[src/rtl/cpu_pkg.sv]
// Shared CPU definitions: shift opcodes, the shift-op enum used by the ALU decoder,
// and the iterative shifter FSM state encoding.
package cpu_pkg;

  localparam logic [4:0] SHL  = 5'b00101;
  localparam logic [4:0] SHR  = 5'b00110;
  localparam logic [4:0] SHRA = 5'b00111;
  localparam logic [4:0] ROR  = 5'b01000;
  localparam logic [4:0] ROL  = 5'b01001;

  typedef enum logic [4:0] {
    OP_SHL  = 5'b00101,
    OP_SHR  = 5'b00110,
    OP_SHRA = 5'b00111,
    OP_ROR  = 5'b01000,
    OP_ROL  = 5'b01001
  } shift_op_e;

  typedef enum logic [1:0] {
    ST_IDLE  = 2'd0,
    ST_SHIFT = 2'd1,
    ST_DONE  = 2'd2
  } shift_state_e;

  function automatic logic is_shift_op(input logic [4:0] code);
    return (code == SHL) || (code == SHR) || (code == SHRA) ||
           (code == ROR) || (code == ROL);
  endfunction

  function automatic logic is_rotate_op(input logic [4:0] code);
    return (code == ROR) || (code == ROL);
  endfunction

endpackage

[src/rtl/shift_step.sv]
// One iteration of the shifter: shifts or rotates value by s (0..STEP) per op.
module shift_step
  import cpu_pkg::*;
#(
  parameter int WIDTH = 32,
  parameter int STEP  = 4,
  localparam int SW   = $clog2(STEP) + 1
) (
  input  logic [WIDTH-1:0] value,
  input  logic [SW-1:0]    s,
  input  shift_op_e        op,
  input  logic             sign,
  output logic [WIDTH-1:0] shifted
);

  logic [2*WIDTH-1:0] dbl;
  logic [2*WIDTH-1:0] ext;
  logic [2*WIDTH-1:0] wide;

  // Double-width operands turn arithmetic shift and rotates into plain shifts.
  always_comb begin
    dbl     = {value, value};
    ext     = {{WIDTH{sign}}, value};
    wide    = '0;
    shifted = value;
    case (op)
      OP_SHL:  shifted = value << s;
      OP_SHR:  shifted = value >> s;
      OP_SHRA: begin
        wide    = ext >> s;
        shifted = wide[WIDTH-1:0];
      end
      OP_ROR: begin
        wide    = dbl >> s;
        shifted = wide[WIDTH-1:0];
      end
      OP_ROL: begin
        wide    = dbl << s;
        shifted = wide[2*WIDTH-1:WIDTH];
      end
      default: shifted = value;
    endcase
  end

endmodule

[src/rtl/iterative_shifter.sv]
// Multi-cycle shift/rotate unit: up to STEP bits per cycle, start/busy/done handshake.
// Handshake: a request is taken on any edge with start=1 while busy=0; done pulses
// for one cycle with result/err valid, and both hold until the next accepted request.
module iterative_shifter
  import cpu_pkg::*;
#(
  parameter int WIDTH = 32,
  parameter int STEP  = 4,
  parameter int AMT_W = $clog2(WIDTH) + 1
) (
  input  logic             Clock,
  input  logic             Clear,
  input  logic             start,
  input  logic [4:0]       op_code,
  input  logic [WIDTH-1:0] data_in,
  input  logic [WIDTH-1:0] shamt_in,
  output logic             busy,
  output logic             done,
  output logic             err,
  output logic [WIDTH-1:0] result,
  output shift_state_e     dbg_state
);

  localparam int LW = $clog2(WIDTH);
  localparam int SW = $clog2(STEP) + 1;
  localparam logic [AMT_W-1:0] FULL_AMT = AMT_W'(WIDTH);
  localparam logic [AMT_W-1:0] STEP_AMT = AMT_W'(STEP);

  shift_state_e     state_q, state_d;
  logic [WIDTH-1:0] work_q;
  logic [AMT_W-1:0] count_q;
  shift_op_e        op_q;
  logic             sign_q;
  logic             err_next_q;
  logic [WIDTH-1:0] result_q;
  logic             err_q;

  logic             accept;
  logic             legal;
  logic [AMT_W-1:0] amt;
  logic [AMT_W-1:0] step_amt;
  logic [WIDTH-1:0] step_out;

  // Shift amounts saturate at WIDTH; rotate amounts wrap modulo WIDTH.
  always_comb begin
    legal = is_shift_op(op_code);
    amt   = '0;
    if (legal) begin
      if (is_rotate_op(op_code))
        amt = {1'b0, shamt_in[LW-1:0]};
      else if (|shamt_in[WIDTH-1:LW])
        amt = FULL_AMT;
      else
        amt = {1'b0, shamt_in[LW-1:0]};
    end
  end

  always_comb begin
    step_amt = (count_q < STEP_AMT) ? count_q : STEP_AMT;
  end

  shift_step #(
    .WIDTH (WIDTH),
    .STEP  (STEP)
  ) u_step (
    .value   (work_q),
    .s       (step_amt[SW-1:0]),
    .op      (op_q),
    .sign    (sign_q),
    .shifted (step_out)
  );

  always_comb begin
    state_d = state_q;
    accept  = 1'b0;
    case (state_q)
      ST_IDLE: begin
        if (start) begin
          accept  = 1'b1;
          state_d = ST_SHIFT;
        end
      end
      ST_SHIFT: begin
        if (count_q == '0) state_d = ST_DONE;
      end
      ST_DONE: begin
        if (start) begin
          accept  = 1'b1;
          state_d = ST_SHIFT;
        end else begin
          state_d = ST_IDLE;
        end
      end
      default: state_d = ST_IDLE;
    endcase
  end

  always_ff @(posedge Clock or negedge Clear) begin
    if (!Clear) state_q <= ST_IDLE;
    else        state_q <= state_d;
  end

  always_ff @(posedge Clock or negedge Clear) begin
    if (!Clear) begin
      work_q     <= '0;
      count_q    <= '0;
      op_q       <= OP_SHL;
      sign_q     <= 1'b0;
      err_next_q <= 1'b0;
      result_q   <= '0;
      err_q      <= 1'b0;
    end else if (accept) begin
      work_q     <= data_in;
      count_q    <= amt;
      op_q       <= shift_op_e'(op_code);
      sign_q     <= data_in[WIDTH-1];
      err_next_q <= ~legal;
    end else if (state_q == ST_SHIFT) begin
      if (count_q == '0) begin
        result_q <= work_q;
        err_q    <= err_next_q;
      end else begin
        work_q  <= step_out;
        count_q <= count_q - step_amt;
      end
    end
  end

  assign busy      = (state_q == ST_SHIFT);
  assign done      = (state_q == ST_DONE);
  assign err       = err_q;
  assign result    = result_q;
  assign dbg_state = state_q;

endmodule
[config.mk]
export PLATFORM = asap7
export DESIGN_NAME = iterative_shifter
export DESIGN_NICKNAME = d
export VERILOG_FILES = /design/src/rtl/cpu_pkg.sv /design/src/rtl/shift_step.sv /design/src/rtl/iterative_shifter.sv
export SDC_FILE = /design/constraint.sdc
export NUM_CORES = 1
export LEC_CHECK = 0
export BUFFER_PORTS_ARGS = -buffer_cell BUFx4_ASAP7_75t_R
export CAP_MARGIN = 20
export CELL_PAD_IN_SITES_DETAIL_PLACEMENT = 0
export CELL_PAD_IN_SITES_GLOBAL_PLACEMENT = 2
export CORE_MARGIN = 1
export CORE_UTILIZATION = 33
export CORNER = TC
export DETAILED_ROUTE_END_ITERATION = 10
export GPL_ROUTABILITY_DRIVEN = 1
export PLACE_DENSITY = 0.74
export SYNTH_ARGS = -nofsm -noshare
export SYNTH_HDL_FRONTEND = slang
export SYNTH_SLANG_ARGS = --single-unit
[constraint.sdc]
# times in ps, capacitances in fF
create_clock -name Clock -period 890 [get_ports Clock]
set_input_delay 44.5 -clock Clock [delete_from_list [all_inputs] [get_ports Clock]]
set_output_delay 44.5 -clock Clock [all_outputs]
set_load 1 [all_outputs]
==> impl_metrics.toml, run 1 <==
[routing]
drtAntennaViolNets = 0
vias = 7891
drt_iter0_drc = 258
routed_via_density = 7.68
drc = 0
drt-pass1-iter-count = 4
routed_wl_um = 2750
wl_per_cell_um = 2.67

[timing]
max_freq_mhz = 1880
clock_skew_ps = 5.73
finalHoldViolations = 0
maxSlewHeadroom_pct = 30.5
period_share_pct = 59.7
rsz0062_at_grt = "false"
finalSetupTns_ps = 0
period_needed_ps = 531
finalSetupViolCount = 0
worst_pin_slew_ps = 222
fin_ws_ps = 359
slew_violations = 0

[synthesis]
netlist.area_leader.share_pct = 32.2
ys_warn_count = 1
ys_types = 39
synth.area.top_cells = "DFFASRHQNx1, OA21x2, AO21x1"
synth_cells = 764
syn-cell-area_um2 = 94.2
synthArstFlopShare_pct = 100
ys_seq_area_share_pct = 32.2
postSynthAreaPerCell_um2 = 0.123
synth-main-ff-cell = "DFFASRHQNx1"
ys_ff_latch = 80
synth_top_cell_by_area = "DFFASRHQNx1"
synthTopCellsByCount = "DFFASRHQNx1, OA21x2, INVx1"

[cells_and_area]
fill_cells = 1524
multiInputGateArea_um2 = 54.4
layout-drive-gt1-share_pct = 37.1
nNetsFinal = 970
n_antenna_cell = 0
area_delta_synth_final_pct = 15.7
regArea_um2 = 30.3

[placement]
gp_congestion = 0.583
port_buffers = 108
post-place-ws_ps = 382
hpwlAfterDp_um = 1880

[power]
power.density_nw_per_um2 = 8070
p_leak_nw = 81.2
vdd_drop_max_uv = 2310

[cts]
clk_pin_slew_worst_paths_ps = 29
cts_buffer_depth = 2
cts-resized-gates = 0
ctsHtreeMaxLevel = 3
cts_hold_buffers = 1
cts_buffers = 9
cts_sinks = 80
cts-root-buf = "BUFx4"
tritoncts = "done"
clock_latency_ps = 69
cts_setup_buffers = 0

[floorplanning]
dieArea_um2 = 357
core_area_um2 = 282
row_count = 62
num_io_pins = 109
die_w_um = 18.9
start_util_pct = 33.4
dieHeight_um = 18.9

[critical_path]
crit_path_end_kind = "flip-flop"
cp_data_arrival_time_ps = 581
cp_max_fo = 67
critPathLaunchType = "flip-flop"
cp_data_required_time_ps = 940
worstSetupPathType = "flip-flop to flip-flop"

[global_route]
grt_first_pass_wirelength_um = 4080
overflow = 0
grtUsageTotal_pct = 9.20
grt_max_degree = 82
grt_pass1_vias = 7051

[flow_run]
cap_violations = 0

[status]
status = "finished, final reports clean"

[hold_path]
hold_class = "primary input to flip-flop"
[final timing paths]
check / startpoint / cells after the start / slack [ps] / endpoint
worst min-delay path: data_in[13] / 2 / 7 / work_q[13]
worst max-delay path: count_q[0] / 6 / 359 / result[8]
min in group asynchronous: Clear / 1 / 10 / result[10]
max in group asynchronous: Clear / 1 / 789 / op_q[0]
worst min register to register: sign_q / 1 / 55 / sign_q
worst max register to register: count_q[0] / 6 / 359 / result[8]
[kinds of logic after synthesis]
family / after synthesis / synth area share (%)
buf+inv: 150 / 9.98
compound gates: 305 / 35.9
flops: 80 / 32.2
simple gates: 228 / 21.9
other cells: 1 / 0.0464
[cells in the final DEF (no fill, tap or decap), drive strengths merged]
master,synthesis,routed
OR2,15,15
AOI22,6,6
AO33,1,1
DFFASRHQN,80,80
OR3,45,45
AO222,1,1
AO22,5,5
NAND2,60,60
OA22,4,4
OR5,5,5
AND3,40,40
AO21,75,75
AO221,10,10
TIEHI,1,80
AOI211,5,5
OAI21,14,14
OAI22,4,4
OR4,7,7
OA222,4,4
AND4,2,2
OA211,49,49
AND2,35,35
NOR2,18,18
AO32,25,25
BUF,74,129
AOI21,16,16
CKINVDC,0,1
OA33,6,6
OA21,80,80
AND5,1,1
INV,76,80
[layer usage]
metal | part of all wire, % | routed length [um] | global-route usage (%)
M6 | 0 | 0 | 0
M2 | 42 | 1150 | 21.9
M3 | 47 | 1290 | 17.9
M5 | 2.5 | 68 | 2.48
M7 | 0 | 0 | 0
M4 | 8.6 | 236 | 2.73
[state kept, by name, indices dropped and copies added (netlist names)]
name / cells
count_q: 6
dbg_state: 2
err: 1
err_next_q: 1
op_q: 5
result: 32
sign_q: 1
work_q: 32
[critical path: stages (launching register included)]
cell and delay [ps]:
DFFASRHQNx1 97, INVx1 70, BUFx3 61, NAND2x2 104, AND3x1 44, BUFx6f 34
OA21x2 46
[stage by stage]
step | std cells | area [um2] | power, W | hold slack, ps | utilization (%)
after floorplan | 843 | 97.7 | 0.000723 | 17.8 | -
after global placement | 1005 | 107 | 0.000810 | 56.9 | 37.8
after detailed placement | 1005 | 107 | 0.000808 | 57.3 | 37.8
after CTS | 1022 | 109 | 0.000880 | 0.0363 | 38.5
after global routing | 1027 | 109 | 0.000914 | 0.670 | 38.7
final | 1027 | 109 | 0.000880 | 6.82 | 38.7
[power breakdown]
group / internal, W / leakage [nW] / switching [W]
sequential: 0.000181 / 14.4 / 0.0000741
combinational: 0.000290 / 64.6 / 0.000263
clock: 0.0000304 / 2.19 / 0.0000419
total: 0.000501 / 81.2 / 0.000379
[cell type report]
class                           count  share of cell area (%)
Clock buffer                       11                    1.22
Clock inverter                      5                   0.588
Tap cell                          124                    3.32
Tie cell                           80                    3.21
Sequential cell                    80                    27.8
Multi-Input combinational cell    533                    49.9
Timing Repair Buffer              118                    10.9
Inverter                           76                    3.05
(Power assumes the default switching activity.)
==> run 2: changes to the inputs <==
PLACE_DENSITY = 0.77   (was 0.74)
clock period = 465 ps   (was 890 ps; I/O delays follow)
==> run 2 against run 1 <==
Net effect:
- maximum frequency increased by 24%
- critical path depth increased by 2
- combinational power increased by 97%
- count of clock-buffer cells in the layout increased by 2
- first-iteration DRC count decreased by 16%
- die area unchanged
- core utilization increased by 1.4 points
- total power increased by 94%
- clock power increased by 88%
- critical endpoint is now work_q[6]
==> impl_metrics.toml, run 2 (synthesis results as in run 1) <==
[placement]
gp_congestion = 0.576
port_buffers = 108
place_area_um2 = 108
hpwlAfterDp_um = 1890

[timing]
worst_pin_slew_ps = 207
maxSlewHeadroom_pct = 35.4
max_freq_mhz = 2330
hold_ws_ps = 3.54
clock_skew_ps = 5.41
slew_violations = 0
period_needed_ps = 430
period_share_pct = 92.4
finalSetupViolCount = 0
finalHoldViolations = 0
rsz0062_at_grt = "false"
finalSetupTns_ps = 0

[cts]
clk_pin_slew_worst_paths_ps = 27
tritoncts = "done"
cts-root-buf = "BUFx4"
clock_latency_ps = 68
ctsHtreeMaxLevel = 3
cts_buffer_depth = 2
cts_buffers = 9
cts_sinks = 80
cts-resized-gates = 0

[routing]
wl_m4_um = 236
wl_per_cell_um = 2.61
drtAntennaViolNets = 0
drc = 0
drt_iter0_drc = 216
wl_m3_um = 1320
drt-pass1-iter-count = 4
vias = 8318
wl_m2_um = 1180
routed_wl_um = 2810
routed_via_density = 7.72

[power]
p_int_w = 0.000977
clkPwrFrac_pct = 8.0
p_leak_nw = 86.5
p_comb_share_pct = 63.7
p_sw_share_pct = 42.6
seq_power_share_pct = 28.3
vdd_drop_max_uv = 5600
power.density_nw_per_um2 = 15100
p_switching_w = 0.000726

[floorplanning]
num_io_pins = 109
row_count = 62
core_area_um2 = 282
dieArea_um2 = 357
dieHeight_um = 18.9
start_util_pct = 33.4
die_w_um = 18.9

[cells_and_area]
final_common_cell = "BUFx4"
nNetsFinal = 1021
area_delta_synth_final_pct = 19.9
layout_common_cells = "BUFx4, OA21x2, DFFASRHQNx1, TIEHIx1, INVx1"
layout-drive-gt1-share_pct = 40.4
final_core_util_pct = 40.1
n_antenna_cell = 0
final_area_um2 = 113

[global_route]
use_m2_pct = 22.8
grt_max_degree = 87
grt_use_m4_pct = 2.50
use_m3_pct = 17.9
overflow = 0
grtUsageTotal_pct = 9.31
grt_first_pass_wirelength_um = 4160
grt.busiest_layer = "M2"
grt_pass1_vias = 7353

[critical_path]
max_stage_delay_ps = 81
cp_data_required_time_ps = 516
crit_path_end_kind = "flip-flop"
worstSetupPathType = "flip-flop to flip-flop"
critPathLaunchType = "flip-flop"
cp_max_fo = 86
cp_cell_sequence = "AND4x1 > BUFx10 > NAND2x2 > BUFx3 > OA33x2 > OA211x2 > AOI21x1 > AO21x2"
cp_data_arrival_time_ps = 481
r2r_cells = 8
cp_slowest_cell = "DFFASRHQNx1"

[hold_path]
hold_class = "primary input to flip-flop"
min_path_cells = 4

[flow_run]
cap_violations = 0

[status]
status = "finished, final reports clean"
-- run 2: changes by cell type in the layout (fill, tap and decap cells not counted), sizes merged --
| cell | change |
|---|---|
| BUF | +53 |
| CKINVDC | -1 |
| INV | -2 |
-- run 2: path summary, 6_finish.rpt --
check | endpoint | slack, ps | startpoint
max in group asynchronous | op_q[0] | 364 | Clear
setup / recovery | work_q[6] | 35 | count_q[2]
hold / removal | work_q[12] | 4 | data_in[12]
setup reg to reg | work_q[6] | 35 | count_q[2]
min in group asynchronous | result[12] | 5 | Clear
hold reg to reg | sign_q | 57 | sign_q
-- run 2: power by group through the flow --
| stage | logic (W) | registers (W) | clock network [W] |
|---|---|---|---|
| finish | 0.00109 | 0.000482 | 0.000136 |
| global route | 0.00113 | 0.000489 | 0.000145 |
| CTS | 0.00108 | 0.000481 | 0.000137 |
| detailed placement | 0.00107 | 0.000487 | 0 |
| global placement | 0.00107 | 0.000487 | 0 |
| floorplan | 0.000968 | 0.000416 | 0 |
-- run 2: layout make-up --
class | count | area, um2
fillers | 1560 | 169
repair buffers | 169 | 16.1
multi-input cells | 533 | 54.4
well taps | 124 | 3.62
flip-flops and latches | 80 | 30.3
clock buffers | 13 | 1.55
inverters | 76 | 3.32
clock inverters | 2 | 0.146
tie cells | 80 | 3.50
-- run 2: worst max-delay path: cells and delay by family (launching register included) --
kind	cells	cell delay (ps)
compound gates	4	118
simple gates	2	98
buf+inv	2	92
flops	1	81
-- run 2: metrics by stage --
stage | cells | total power (W) | worst slack (ps)
after floorplan | 843 | 0.00138 | 133
after global placement | 1016 | 0.00156 | 51.0
final | 1077 | 0.00170 | 35.4
after CTS | 1067 | 0.00170 | 44.2
after global routing | 1077 | 0.00177 | 19.8
after detailed placement | 1016 | 0.00156 | 48.8
-- run 2: what timing repair did --
action                                  in CTS  in global routing
setup buffers                                0                  0
endpoints found under the hold margin       63                 10
endpoints found under the setup margin       0                  0
hold buffers                                36                 10
-- run 2: routing by layer --
layer	vias up	part of all wire, %
M5	0	2.4
M6	0	0
M2	4654	42
M4	72	8.4
M3	554	47
M7	-	0
M1	3038	-
==> run 3: changes to the inputs <==
ABC_AREA = 1   (was unset)
PLACE_DENSITY = 0.78   (was 0.77)
SYNTH_HIERARCHICAL = 1   (was unset)
SYNTH_MINIMUM_KEEP_SIZE = 0   (was unset)
clock period = 390 ps   (was 465 ps; I/O delays follow)
==> run 3 against run 2 <==
Net effect:
- total power is 24% higher
- highest routed layer unchanged
- global-route usage down 0.93 points
- critical path type unchanged
- clock skew shrank 0.71 ps
==> impl_metrics.toml, run 3 <==
[routing]
drt-pass1-iter-count = 3
vias = 9298
drt_iter0_drc = 125
drtAntennaViolNets = 0
drc = 0
routed_wl_um = 2980
wl_per_cell_um = 2.16
routed_via_density = 6.73

[critical_path]
critPathLaunchType = "flip-flop"
crit_path_end_kind = "flip-flop"
cp_max_fo = 70
worstSetupPathType = "flip-flop to flip-flop"
cp_data_required_time_ps = 440
r2r_cells = 11
cp_data_arrival_time_ps = 434

[floorplanning]
dieArea_um2 = 433
start_util_pct = 33.4
core_area_um2 = 350
dieHeight_um = 20.8
row_count = 69
die_w_um = 20.8
num_io_pins = 109

[cells_and_area]
area_delta_synth_final_pct = 17.3
n_antenna_cell = 0
final_common_cell = "AO21x1"
layout-drive-gt1-share_pct = 26.2
layout_common_cells = "AO21x1, NAND2x1, BUFx4"
nNetsFinal = 1310

[global_route]
grt_pass1_vias = 8612
grt_first_pass_wirelength_um = 4580
grtUsageTotal_pct = 8.38
overflow = 0
grt_max_degree = 71

[synthesis]
netlist.area_leader.share_pct = 25.9
synth_xor_xnor_area_share_pct = 0
synth_cells = 1056
synthTopCellsByCount = "AO21x1, NAND2x1, NOR2x1"
synthArstFlopShare_pct = 100
synth_comb_area_leader = "simple AND/OR/NAND/NOR gates"
postSynthAreaPerCell_um2 = 0.111
synth_top_cell_by_area = "DFFASRHQNx1"
synth-compound-area-share_pct = 29.5
syn-cell-area_um2 = 117
ys_types = 29
synth-main-ff-cell = "DFFASRHQNx1"
synth_most_common_cell = "AO21x1"
ys_warn_count = 33
synth_fa_ha_area_share_pct = 0
ys_seq_area_share_pct = 25.9
ys_ff_latch = 80
synthSimpleGateAreaFrac_pct = 34.8
synth.area.top_cells = "DFFASRHQNx1, AO21x1, NAND2x1"

[timing]
finalHoldViolations = 0
period_share_pct = 98.5
hold_ws_ps = 2.85
max_freq_mhz = 2600
rsz0062_at_grt = "true"
maxSlewHeadroom_pct = 34.8
finalSetupViolCount = 0
worst_pin_slew_ps = 209
slew_violations = 0
clock_skew_ps = 4.70
period_needed_ps = 384

[cts]
cts_buffers = 9
cts-root-buf = "BUFx4"
cts_buffer_depth = 2
cts_sinks = 80
ctsHtreeMaxLevel = 3
clock_latency_ps = 68
clk_pin_slew_worst_paths_ps = 27
tritoncts = "done"

[placement]
port_buffers = 108
hpwlAfterDp_um = 2250
gp_congestion = 0.578

[power]
power.density_nw_per_um2 = 15400
vdd_drop_max_uv = 2890
p_total_w = 0.00212
p_leak_nw = 114

[hold_path]
hold_class = "primary input to flip-flop"
min_path_cells = 4

[flow_run]
cap_violations = 0

[status]
status = "finished, final reports clean"
[run 3: changes by cell type in the layout (fill, tap and decap cells not counted), moves of 24 or more]
cell	previous run	this run
AND2x2	32	83
INVx1	76	111
BUFx2	47	16
NOR2x1	18	116
NAND2x1	57	162
OAI21x1	14	57
OA21x2	80	41
AOI21x1	16	61
OR3x1	45	1
AO32x1	25	1
OA211x2	49	1
AO21x1	74	178
[run 3: final cells by class]
cell class                      instances  area, um2
Clock inverter                          4      0.321
Multi-Input combinational cell        783       75.2
Clock buffer                           12       1.37
Fill cell                            1909        213
Inverter                              121       5.47
Tap cell                              138       4.02
Tie cell                               80       3.50
Sequential cell                        80       30.3
Timing Repair Buffer                  163       16.8
[run 3: what timing repair did]
action                                  in CTS  in global routing
setup buffers                                0                  1
endpoints found under the setup margin       0                 16
hold buffers                                15                  0
endpoints found under the hold margin       78                  0
gates resized for setup                      0                  4
[run 3: kinds of logic (layout without fill, tap and decap cells)]
group,Yosys count,after routing
flip-flops,80,80
AND/OR/NAND/NOR,439,439
other,1,80
AO/OA/AOI/OAI,344,344
buffers and inverters,192,300
[run 3: path summary, 6_finish.rpt]
| check | startpoint | to | slack (ps) |
|---|---|---|---|
| max | count_q[3] | work_q[15] | 6 |
| min | op_code[4] | op_q[4] | 3 |
| max reg2reg | count_q[3] | work_q[15] | 6 |
| min reg2reg | count_q[1] | count_q[1] | 69 |
| max in group asynchronous | Clear | op_q[4] | 294 |
| min in group asynchronous | Clear | op_q[1] | 14 |
[run 3: report_power, final]
| part | internal [W] | leakage, nW | switching (W) |
|---|---|---|---|
| Sequential | 0.000361 | 13.0 | 0.0000511 |
| Combinational | 0.000661 | 98.5 | 0.000884 |
| Clock | 0.0000680 | 2.05 | 0.0000909 |
| Total | 0.00109 | 114 | 0.00103 |
[run 3: worst max-delay path: stages, from the launching register on]
cell         delay, ps
DFFASRHQNx1         75
NAND2x2             25
NOR2x2              17
AND2x2              28
BUFx24              33
AND2x2              42
AO21x1              29
NAND2x1             16
NAND2x1             16
NAND3x1             17
AO21x1              20
AO21x1              19
[run 3: layer usage]
layer  vias to the layer above  routed length [um]  global-route usage (%)
M3                         377                1470                    16.9
M1                        3680                   -                       -
M2                        5184                1280                    20.1
M7                           -                   0                       0
M6                           0                   0                       0
M4                          57                 176                    2.00
M5                           0                  52                    1.61
[run 3: stage by stage]
step           worst slack (ps)  instance area (um2)  utilization [%]  setup TNS [ps]  instances
2_1_floorplan              1.66                  120                -               0       1135
3_3_place_gp               18.0                  134             38.2               0       1349
3_5_place_dp               13.3                  134             38.2               0       1349
4_1_cts                    7.49                  137             39.0               0       1380
5_1_grt                  -0.428                  137             39.2          -0.428       1381
6_report                   5.67                  137             39.2               0       1381
